File: src/rtl/ifetch.sv
// Instruction fetch: 32-bit PC, one registered instruction slot, optional jump-to-self halt (IFETCH_HALT_DETECT_EN).
// Latency: instruction visible one cycle after its address is driven; one instruction per cycle sustained.
// Backpressure: inst_ready low holds pc and the output register; redirect overrides and drops the slot.
module ifetch #(
  parameter logic [31:0] RESET_PC = 32'h0000_0000
) (
  input  logic        clk,
  input  logic        rst,
  output logic [5:0]  imem_addr,
  input  logic [31:0] imem_rdata,
  input  logic        redirect_valid,
  input  logic [31:0] redirect_pc,
  output logic        inst_valid,
  input  logic        inst_ready,
  output logic [31:0] inst,
  output logic [31:0] inst_pc,
  output logic        halted
);

  localparam logic [0:0] ST_RUN  = 1'b0;
  localparam logic [0:0] ST_HALT = 1'b1;

  logic [31:0] pc_q, pc_d;
  logic [31:0] inst_q, inst_d;
  logic [31:0] inst_pc_q, inst_pc_d;
  logic        inst_valid_q, inst_valid_d;
  logic [0:0]  state_q, state_d;

  logic        transfer;
  logic        load_en;
  logic        is_self_jump;
  logic        unused_redirect_lsbs;

  assign transfer = inst_valid_q && inst_ready;
  assign load_en  = (state_q == ST_RUN) && (!inst_valid_q || inst_ready);

  // Target alignment drops the low two bits of the redirect address.
  assign unused_redirect_lsbs = ^redirect_pc[1:0];

`ifdef IFETCH_HALT_DETECT_EN
  // A J-format word whose low target bits equal the word index of its own pc jumps to itself.
  assign is_self_jump = (imem_rdata[31:26] == 6'b000010) && (imem_rdata[3:0] == pc_q[5:2]);
`else
  assign is_self_jump = 1'b0;
`endif

  always_comb begin
    pc_d         = pc_q;
    inst_d       = inst_q;
    inst_pc_d    = inst_pc_q;
    inst_valid_d = inst_valid_q;
    state_d      = state_q;

    if (redirect_valid) begin
      pc_d         = {redirect_pc[31:2], 2'b00};
      inst_valid_d = 1'b0;
      state_d      = ST_RUN;
    end else if (load_en) begin
      inst_d       = imem_rdata;
      inst_pc_d    = pc_q;
      inst_valid_d = 1'b1;
      pc_d         = pc_q + 32'd4;
      if (is_self_jump) begin
        state_d = ST_HALT;
      end
    end else if ((state_q == ST_HALT) && transfer) begin
      inst_valid_d = 1'b0;
    end
  end

  always_ff @(posedge clk or posedge rst) begin
    if (rst) begin
      pc_q         <= RESET_PC;
      inst_q       <= 32'h0000_0000;
      inst_pc_q    <= 32'h0000_0000;
      inst_valid_q <= 1'b0;
      state_q      <= ST_RUN;
    end else begin
      pc_q         <= pc_d;
      inst_q       <= inst_d;
      inst_pc_q    <= inst_pc_d;
      inst_valid_q <= inst_valid_d;
      state_q      <= state_d;
    end
  end

  assign imem_addr  = pc_q[5:0];
  assign inst       = inst_q;
  assign inst_pc    = inst_pc_q;
  assign inst_valid = inst_valid_q;
  assign halted     = (state_q == ST_HALT);

endmodule
File: config.mk
export PLATFORM = ihp-sg13g2
export DESIGN_NAME = ifetch
export DESIGN_NICKNAME = d
export VERILOG_FILES = /design/src/rtl/ifetch.sv
export SDC_FILE = /design/constraint.sdc
export NUM_CORES = 1
export LEC_CHECK = 0
export ABC_AREA = 1
export BUFFER_PORTS_ARGS = -buffer_cell sg13g2_buf_2
export CAP_MARGIN = 40
export CORE_MARGIN = 20
export CORE_UTILIZATION = 47
export CTS_CLUSTER_DIAMETER = 150
export CTS_CLUSTER_SIZE = 6
export DETAILED_ROUTE_END_ITERATION = 6
export PLACE_DENSITY_LB_ADDON = 0.15
export SETUP_SLACK_MARGIN = 0.05
export SYNTH_ARGS = -nofsm -noshare
export SYNTH_HDL_FRONTEND = slang
export SYNTH_SLANG_ARGS = --single-unit
File: constraint.sdc
create_clock -name clk -period 2.3 [get_ports clk]
set_input_delay 0 -clock clk [delete_from_list [all_inputs] [get_ports clk]]
set_output_delay 0 -clock clk [all_outputs]
set_load 0.01 [all_outputs]
Word level (Yosys, flattened, before mapping):

Index checks and enable logic that the tools add are counted.
W data, S select, Z words.

* bits in registers: 98
* output and inout port bits: 72
* logic and storage cells: 22

* $add $sub $neg: 1
* mux-type cells: 6
* bitwise gates (word level): 2
* reduce and logical (&&, ||, !) cells: 8

Operators by type and width (count)
* $mux W32: 2
* $add A32 B3 Y32 const B: 1
* $mux W1: 4
* $logic_and A1 B1 Y1: 3
* $reduce_bool A3 Y1: 1
* $not A1 Y1: 2
* $reduce_and A2 Y1: 1
* $reduce_bool A2 Y1: 1
* $logic_not A1 Y1: 1
* $logic_or A1 B1 Y1: 1

Logic depth before layout (Yosys ltp):

Gate-level depths: netlist of the first run.

* depth after elaboration: 5
* mapped depth: 14
* gate-level depth less buffers: 14

Least setup slack after synthesis of the first run:

No wires, ideal clock.

* path kind: reg2reg
* from: register pc_q[3]
* to: register pc_q[28]
* library setup time: 0.125 ns
* arrival: 2.188 ns
* path slack: -0.013 ns
* stages on the path, launching flop included: 14
* buffers on the path: 0
* clock period less this slack: 2.313 ns
* path through: dfrbpq_1 nand2_2 nor3_2 nand4_1 nor3_2 nand4_1 nor3_2 nand4_1 nor3_2 nand4_1 nor3_2 nand3_1 nand2_1 nand3_1

* cells in the longest elaborated chain, start to end: 3

Ends and longest elaborated chain
* start: declaration: line 23 `logic [31:0] pc_q, pc_d;`
* start signal: assignment: line 79 `pc_q <= pc_d;`
* $add A32 B3 Y32: line 62 `pc_d = pc_q + 32'd4;`
* $mux W32: line 58 `end else if (load_en) begin`
* $mux W32: line 54 `if (redirect_valid) begin`

No other way between the ends. The select of a mux whose other input is x is not followed.
A chain may end at the register's enable or synchronous reset.

Worst setup path in the final report of the first run:

* from: register pc_q[3]
* to: register pc_q[27]

Same word-level chain as after synthesis.

==> results of run 1 <==
cell type report:
| type | count | area [sq um] |
|---|---|---|
| fill | 699 | 4696 |
| tie | 5 | 36.29 |
| clock inverter | 3 | 16.33 |
| timing repair buffer | 265 | 2762 |
| inverter | 32 | 179.6 |
| multi-input combinational | 227 | 2455 |
| sequential | 93 | 4560 |
| clock buffer | 17 | 391.9 |
worst max-delay path by stage:
stage,start,endpoint,slack (ps)
after global routing,pc_q[3]$_DFFE_PP0P_,pc_q[31]$_DFFE_PP0P_,-20
after global placement,pc_q[3]$_DFFE_PP0P_,pc_q[27]$_DFFE_PP0P_,80
after CTS,pc_q[2]$_DFFE_PP0P_,pc_q[27]$_DFFE_PP0P_,70
after detailed placement,pc_q[3]$_DFFE_PP0P_,pc_q[27]$_DFFE_PP0P_,-6
final,pc_q[3]$_DFFE_PP0P_,pc_q[27]$_DFFE_PP0P_,200
after floorplan,pc_q[3]$_DFFE_PP0P_,pc_q[28]$_DFFE_PP0P_,-10
state kept, by name, indices dropped and copies added, names as in the netlist:
signal,cells
pc_q,30
inst_valid,1
inst,32
inst_pc,30
stage by stage:
stage | power (uW) | util | hold slack [ps] | area, sq um | worst slack, ps
floorplan | 2728 | - | 129.2 | 7410 | -13.26
global placement | 2941 | 0.5797 | 165.7 | 8751 | 80.25
detailed placement | 2952 | 0.5797 | 166.2 | 8751 | -5.642
CTS | 3948 | 0.6827 | 157.2 | 10310 | 69.73
global route | 4080 | 0.6889 | 192.0 | 10400 | -22.20
finish | 3929 | 0.6889 | 166.5 | 10400 | 197.0
synth_stat cells (all sizes together):
cell type   n  share of area
nor2b       1         0.0012
nand3      18          0.022
nor2       36          0.035
nor3        6          0.012
o21ai      18          0.022
nand2      37          0.037
nand4       7          0.010
inv        32          0.024
nand3b      3         0.0052
tielo       1        0.00098
buf        28          0.028
mux2       37          0.091
a21oi      23          0.028
xnor2       9          0.018
dfrbpq     93           0.62
a21o        2         0.0034
a22oi      29          0.043
and2        1         0.0012
metal layers:
| metal | up-vias | global-route usage | share of wire |
|---|---|---|---|
| Metal4 | 3 | 0 | 0.0069 |
| Metal5 | - | 0 | 0.00042 |
| Metal1 | 1892 | - | - |
| Metal2 | 1618 | 0.2209 | 0.58 |
| Metal3 | 37 | 0.1249 | 0.41 |
what timing repair did:
action,4_1_cts,5_1_grt
hold buffers,64,0
setup buffers,13,10
resized for setup,3,9
setup endpoints to repair,6,11
pin swaps,7,10
hold endpoints to repair,65,0
power breakdown:
part	internal (uW)	switching, uW
clock network	528	391
logic	284	244
registers	2400	82.6
total	3210	718
worst max-delay path, stage by stage (launching register included):
cell	delay, ps
dfrbpq_2	210
nand2_2	70
nor3_2	140
nand4_1	170
nor3_2	120
nand4_1	160
nor3_2	130
nand4_1	110
buf_2	110
nor3_2	80
nand4_1	180
nor3_2	170
buf_8	120
nand3_1	90
nand3_1	70
nand2_1	60
cells by family (layout without fill, tap and decap cells):
kind of cell,count (synthesis),after routing,synth area share
AND/OR/NAND/NOR,109,109,0.1246
AO/OA/AOI/OAI,72,72,0.09647
buffers and inverters,60,317,0.05163
other,1,5,0.0009834
XOR/XNOR,9,9,0.01770
multiplexers,37,37,0.09121
flip-flops,93,93,0.6173
==> results.json, run 1 <==
{
  "timing.final.crit_period_ps": 2103,
  "die-area_sq_um": 27330,
  "num_rows": 32,
  "r2r_cells": 15,
  "yosys_register_bits": 93,
  "first_global_vias": 3878,
  "wl_mm": 16.59,
  "layout-drive-gt1-share": 0.2617,
  "fin_skew_ps": 2.027,
  "crit_path_max_fanout": 8,
  "layout_common_cells": "buf_2 (133), dfrbpq_1 (91), buf_1 (67)",
  "netlist_instances": 381,
  "status": "complete, but fails checks",
  "h-tree-depth": 4,
  "hold_depth": 6,
  "start_kind": "register",
  "grt_setup_unrepaired": "true",
  "setup_viol": 0,
  "ys_seq_area_frac": 0.6173,
  "finalHoldViolations": 0,
  "firstDrtPassIters": 4,
  "core_sq_um": 15100,
  "maxSlewHeadroom": 0.8668,
  "die_y_um": 165.3,
  "path_class": "reg -> reg",
  "die_w_um": 165.3,
  "min_from": "inst_ready",
  "yosysUniqueCellTypes": 23,
  "diodes": 0,
  "r2r_slack_ps": 200,
  "drt-metal2-wl_mm": 9.689,
  "avgSynthCellArea_sq_um": 19.37,
  "cts.clk_slew.worst_paths_ps": 40,
  "grt_pass1_wl_mm": 26.05,
  "port_buffers": 132,
  "drv_cap": 0,
  "syn_to_final_growth_pct": 40.90,
  "cts.root.buffer_cell": "buf_4",
  "cts_tree": "built",
  "stdcell_count": 642,
  "max_freq_mhz": 475.5,
  "fin_crit_sh": 0.9144,
  "syn_area_sq_um": 7381,
  "dp.final_hpwl_mm": 12.05,
  "final_nets": 709,
  "cp_data_arrival_time_ps": 2320,
  "clk_latency_ps": 330,
  "hold_end": "pc_q[20]$_DFFE_PP0P_",
  "clockBufferDepth": 2,
  "drv_fanout": 1,
  "wire_per_inst_um": 25.83,
  "via_count": 3550,
  "failed_checks": "fanout limit",
  "ys.warnings.count": 1,
  "r2r_start": "pc_q[3]$_DFFE_PP0P_",
  "dp_cells": 537,
  "layout_commonest_cell": "buf_2",
  "critPathCaptureType": "register",
  "cts.sinks": 93,
  "grt_max_degree": 17,
  "power_leakage_uw": 0.3761,
  "drc": 0,
  "gr-total-overflow": 0,
  "first_iter_violations": 152,
  "peakVddDrop_mv": 4.401,
  "wl_metal4_um": 114,
  "ios": 140,
  "initial_core_util": 0.4889,
  "powerDensity_nw_per_um2": 377.7,
  "viasPerCell": 5.530,
  "r2r-end": "pc_q[27]$_DFFE_PP0P_",
  "min_path_type": "in -> reg",
  "antenna_found_initial": 0,
  "place.gp.congestion": 0.5414,
  "taps": 0,
  "drv_slew": 0,
  "worst_pin_slew_ps": 334.0,
  "grt_usage": 0.08373,
  "crit_required_ps": 2510,
  "cts_buffers": 17,
  "dr_wl_metal3_mm": 6.775,
  "fin_setup_tns_ps": 0,
  "final_antenna_net_count": 0
}
Power figures use the tool's default switching activity.
==> inputs of run 2 (changes only) <==
- CORE_ASPECT_RATIO: default -> 0.8
==> run 2 against run 1 <==
The flow still finishes with violations (fanout limit). Sequential power barely moved. Worst setup slack improved by 110 ps. First-iteration DRC count fell by 1.3%. Wire length rose by 2.6%. Total power rose by 15%. Critical path depth fell by 1. Register-to-register slack improved by 110 ps. Critical path type unchanged. Largest power group unchanged. Highest routed layer is now Metal4.
==> results.json, run 2 (synthesis gave the netlist of run 1 again) <==
{
  "peakVddDrop_mv": 9.373,
  "min_path_type": "in -> async",
  "worst_pin_slew_ps": 328.3,
  "wire_per_inst_um": 26.94,
  "port_buffers": 132,
  "status": "complete, but fails checks",
  "critPathCaptureType": "register",
  "layout_common_cells": "buf_2 (133), dfrbpq_1 (91), dlygate4sd3_1 (63)",
  "drv_fanout": 1,
  "clk_latency_ps": 290,
  "finalHoldViolations": 0,
  "multi_input_area_sq_um": 2437,
  "place_area_sq_um": 8745,
  "layout_commonest_cell": "buf_2",
  "dp.final_hpwl_mm": 12.34,
  "setup_ws_ps": 302.2,
  "fillers": 641,
  "cts.root.buffer_cell": "buf_8",
  "power_leakage_uw": 0.3525,
  "num_rows": 28,
  "drv_cap": 0,
  "taps": 0,
  "viasPerCell": 5.573,
  "maxSlewHeadroom": 0.8691,
  "cts.clk_slew.worst_paths_ps": 30,
  "die-area_sq_um": 27390,
  "fin_area_sq_um": 10660,
  "seq_area_sq_um": 4560,
  "path_class": "reg -> reg",
  "post-place-ws_ps": -30.41,
  "cp_data_arrival_time_ps": 2170,
  "dp_cells": 536,
  "drc": 0,
  "wl_metal4_um": 288,
  "final_nets": 699,
  "place.gp.congestion": 0.5562,
  "grt_pass1_wl_mm": 26.22,
  "cts_tree": "built",
  "clockBufferDepth": 2,
  "fin_util": 0.7208,
  "crit_path_max_fanout": 8,
  "firstDrtPassIters": 5,
  "timing.final.crit_period_ps": 1998,
  "dr_wl_metal3_mm": 7.315,
  "syn_to_final_growth_pct": 44.37,
  "via_count": 3522,
  "cts.sinks": 93,
  "grt_max_degree": 17,
  "final_antenna_net_count": 0,
  "fin_skew_ps": 2.327,
  "grt_usage": 0.08392,
  "crit_required_ps": 2470,
  "stdcell_count": 632,
  "first_iter_violations": 150,
  "die_y_um": 152.1,
  "first_global_vias": 3845,
  "diodes": 0,
  "grt_setup_unrepaired": "false",
  "wl_mm": 17.02,
  "core_sq_um": 14780,
  "start_kind": "register",
  "finalPower_uw": 4536,
  "antenna_found_initial": 0,
  "ios": 140,
  "failed_checks": "fanout limit",
  "largest_register_ffs": 32,
  "layout-drive-gt1-share": 0.2563,
  "h-tree-depth": 4,
  "gr-total-overflow": 0,
  "drt-metal2-wl_mm": 9.419,
  "setup_viol": 0,
  "cts_buffers": 17,
  "initial_core_util": 0.4993,
  "max_freq_mhz": 500.5,
  "drv_slew": 0,
  "powerDensity_nw_per_um2": 425.6,
  "fin_crit_sh": 0.8686,
  "die_w_um": 180.1
}
==> run 2: cell types whose count changed in the layout (fill, tap and decap cells not counted), sizes merged <==
cell,change
buf,-9
dlygate4sd3,-1
==> run 2: cell type report <==
class	count	area share
Clock buffer	17	0.07032
Tie cell	5	0.003405
Inverter	32	0.01669
Clock inverter	3	0.001532
Multi-Input combinational cell	227	0.2287
Timing Repair Buffer	255	0.2515
Sequential cell	93	0.4279
==> run 2: power by group <==
group | internal, uW | switching [uW]
combinational | 281 | 249
sequential | 2400 | 79.7
clock | 1040 | 482
==> run 2: worst paths after layout <==
kind / start / cells past startpoint / to / slack (ps)
max: pc_q[2]$_DFFE_PP0P_ / 14 / pc_q[28]$_DFFE_PP0P_ / 300
min: rst / 2 / inst[8]$_DFFE_PP0P_ / 70
max reg2reg: pc_q[2]$_DFFE_PP0P_ / 14 / pc_q[28]$_DFFE_PP0P_ / 300
min reg2reg: inst_pc[2]$_DFFE_PP0P_ / 2 / inst_pc[2]$_DFFE_PP0P_ / 290
max in group asynchronous: rst / 5 / inst_pc[22]$_DFFE_PP0P_ / 1560
min in group clk: inst_ready / 5 / pc_q[15]$_DFFE_PP0P_ / 90
==> run 2: per-stage QoR <==
stage	TNS, ps	hold slack (ps)
final	0	71.84
after global routing	0	72.82
after CTS	0	57.73
after detailed placement	-65.12	156.8
after global placement	0	155.2
after floorplan	-38.65	129.2
==> run 2: critical path, cell delays in order (launching register included) <==
cell and delay (ps):
dfrbpq_2 190, nand2_2 60, nor3_2 120, nand4_1 150
nor3_2 110, nand4_1 170, nor3_2 130, nand4_1 160
nor3_2 120, nand4_1 170, nor3_2 150, buf_8 120
nand3_1 110, nand2_1 60, nand3_1 60
==> run 2: what timing repair did <==
item                       in CTS  in global routing
setup endpoints to repair       6                  8
hold endpoints to repair       63                  0
pin swaps                      10                  8
hold buffers                   63                  0
resized for setup               6                  0
setup buffers                   7                  6
==> run 2: metal layers <==
metal / global-route usage / vias to the layer above / part of all wire
Metal2: 0.2126 / 1596 / 0.55
Metal3: 0.1325 / 60 / 0.43
Metal4: 0 / 0 / 0.017
Metal1: - / 1866 / -
Metal5: 0 / - / 0
==> inputs of run 3 (changes only) <==
==> constraint.sdc (replaced) <==
create_clock -name clk -period 2.3 [get_ports clk]
set_input_delay 0.115 -clock clk [delete_from_list [all_inputs] [get_ports clk]]
set_output_delay 0.115 -clock clk [all_outputs]
set_load 0.01 [all_outputs]
==> run 3 against run 2 <==
The run still ends with fanout limit unresolved. Hold slack got worse by 53 ps. Worst setup slack worse by 140 ps. Count of clock-buffer cells in the layout did not move. Via count fell by 1.1%. Wire length shrank 2.0%. Sequential power about the same. Combinational power fell by 8.7%. Clock skew grew 6.0 ps. Clock power about the same. Global-route usage fell by 0.36 points. Highest routed layer unchanged.
==> results.json, run 3 (synthesis gave the netlist of run 1 again) <==
{
  "status": "complete, but fails checks",
  "failed_checks": "fanout limit",
  "place.gp.congestion": 0.5566,
  "drv_fanout": 1,
  "clk_latency_ps": 290,
  "dr_wl_metal3_mm": 7.317,
  "drc": 0,
  "wire_per_inst_um": 27.57,
  "power_leakage_uw": 0.3702,
  "layout_commonest_cell": "buf_2",
  "initial_core_util": 0.4993,
  "post-place-ws_ps": -21.47,
  "cp_data_arrival_time_ps": 2300,
  "grt_setup_unrepaired": "true",
  "via_count": 3484,
  "cts.root.buffer_cell": "buf_8",
  "gr-total-overflow": 0,
  "drv_cap": 0,
  "finalPower_uw": 4486,
  "dp.final_hpwl_mm": 12.26,
  "port_buffers": 132,
  "drt-metal2-wl_mm": 8.952,
  "clockBufferDepth": 2,
  "grt_max_degree": 17,
  "num_rows": 28,
  "pwr-share-clk": 0.338,
  "drv_slew": 0,
  "antenna_found_initial": 0,
  "p_sw_uw": 795.6,
  "firstDrtPassIters": 4,
  "core_sq_um": 14780,
  "powerDensity_nw_per_um2": 444.4,
  "multi_input_area_sq_um": 2444,
  "ios": 140,
  "first_iter_violations": 224,
  "die_y_um": 152.1,
  "cts.sinks": 93,
  "h-tree-depth": 4,
  "wl_metal4_um": 408,
  "die_w_um": 180.1,
  "layout-drive-gt1-share": 0.2760,
  "crit_top_cell": "nor3_2",
  "seqPwrFrac": 0.554,
  "critPathCaptureType": "register",
  "critPathMaxStageDelay_ps": 200,
  "worst_pin_slew_ps": 239.5,
  "p_int_uw": 3690,
  "layout_common_cells": "buf_2 (135), dfrbpq_1 (90), buf_1 (71)",
  "viasPerCell": 5.759,
  "fin_area_sq_um": 10100,
  "crit_path_max_fanout": 8,
  "die-area_sq_um": 27390,
  "fin_skew_ps": 8.301,
  "grt_pass1_wl_mm": 25.03,
  "setup_viol": 0,
  "critPathSlowestCell": "dfrbpq_2",
  "start_kind": "register",
  "cts_tree": "built",
  "grt_usage": 0.08035,
  "syn_to_final_growth_pct": 36.77,
  "diodes": 0,
  "final_antenna_net_count": 0,
  "path_class": "reg -> reg",
  "cts.clk_slew.worst_paths_ps": 30,
  "cts_buffers": 17,
  "path_cells": "nand2_2 > nor3_2 > nand4_1 > buf_1 > nor3_2 > nand4_1 > nor3_2 > nand4_1 > nor3_2 > nand4_1 > nor3_2 > buf_8 > nand3_1 > nand2_1 > nand3_1",
  "taps": 0,
  "peakVddDrop_mv": 11.88,
  "fin_crit_sh": 0.9274,
  "maxSlewHeadroom": 0.9045,
  "final_nets": 672,
  "fin_util": 0.6829,
  "fillers": 703,
  "crit_required_ps": 2470,
  "setup_ws_ps": 167.0,
  "p_sw_frac": 0.1773,
  "first_global_vias": 3677,
  "pwr-share-comb": 0.108,
  "place_area_sq_um": 8749,
  "largest_register_ffs": 32,
  "max_freq_mhz": 468.8,
  "wl_mm": 16.68,
  "timing.final.crit_period_ps": 2133,
  "min_path_type": "in -> reg",
  "finalHoldViolations": 0,
  "seq_area_sq_um": 4561
}
[run 3: final cells by class]
| type | instances | area share |
|---|---|---|
| Clock buffer | 17 | 0.07423 |
| Tie cell | 5 | 0.003595 |
| Sequential cell | 93 | 0.4518 |
| Inverter | 32 | 0.01797 |
| Multi-Input combinational cell | 227 | 0.2421 |
| Clock inverter | 3 | 0.001618 |
| Timing Repair Buffer | 228 | 0.2087 |
[run 3: per-stage QoR]
| step | cells | hold slack, ps | TNS (ps) |
|---|---|---|---|
| 4_1_cts | 589 | 0.6944 | 0 |
| 5_1_grt | 605 | 0.4625 | 0 |
| 3_5_place_dp | 536 | 276.5 | -40.43 |
| 2_1_floorplan | 385 | 244.2 | -38.65 |
| 3_3_place_gp | 536 | 273.5 | 0 |
| 6_report | 605 | 18.56 | 0 |
[run 3: path summary, 6_finish.rpt]
check	start	to	slack, ps	cells after the start
worst max-delay path	pc_q[2]$_DFFE_PP0P_	pc_q[28]$_DFFE_PP0P_	170	15
worst min-delay path	imem_rdata[10]	inst[10]$_DFFE_PP0P_	20	2
worst max register to register	pc_q[2]$_DFFE_PP0P_	pc_q[28]$_DFFE_PP0P_	170	15
worst min register to register	inst_pc[2]$_DFFE_PP0P_	inst_pc[2]$_DFFE_PP0P_	300	2
max in group asynchronous	rst	inst[7]$_DFFE_PP0P_	1520	5
min in group asynchronous	rst	inst[21]$_DFFE_PP0P_	130	2
[run 3: routing by layer]
layer / GRT usage / part of all wire / vias up
Metal5: 0 / 0 / -
Metal4: 0.0001631 / 0.024 / 0
Metal3: 0.1299 / 0.44 / 60
Metal2: 0.1993 / 0.54 / 1615
Metal1: - / - / 1809
[run 3: what timing repair did]
| item | CTS | global route |
|---|---|---|
| setup buffers | 24 | 8 |
| endpoints found under the hold margin | 9 | 12 |
| gates resized for setup | 2 | 8 |
| endpoints found under the setup margin | 6 | 11 |
| pin swaps | 8 | 13 |
| hold buffers | 9 | 12 |
[run 3: power by group through the flow]
stage,combinational (uW),clock [uW],sequential [uW]
4_1_cts,471,1540,2480
3_5_place_dp,455,0,2500
5_1_grt,534,1590,2500
6_report,483,1520,2490
2_1_floorplan,209,0,2520
3_3_place_gp,453,0,2490
[run 3: critical path, delay by kind of cell, from the launching register on]
family        cells  cell delay, ps
flops             1             200
buf+inv           2             230
simple gates     13            1590
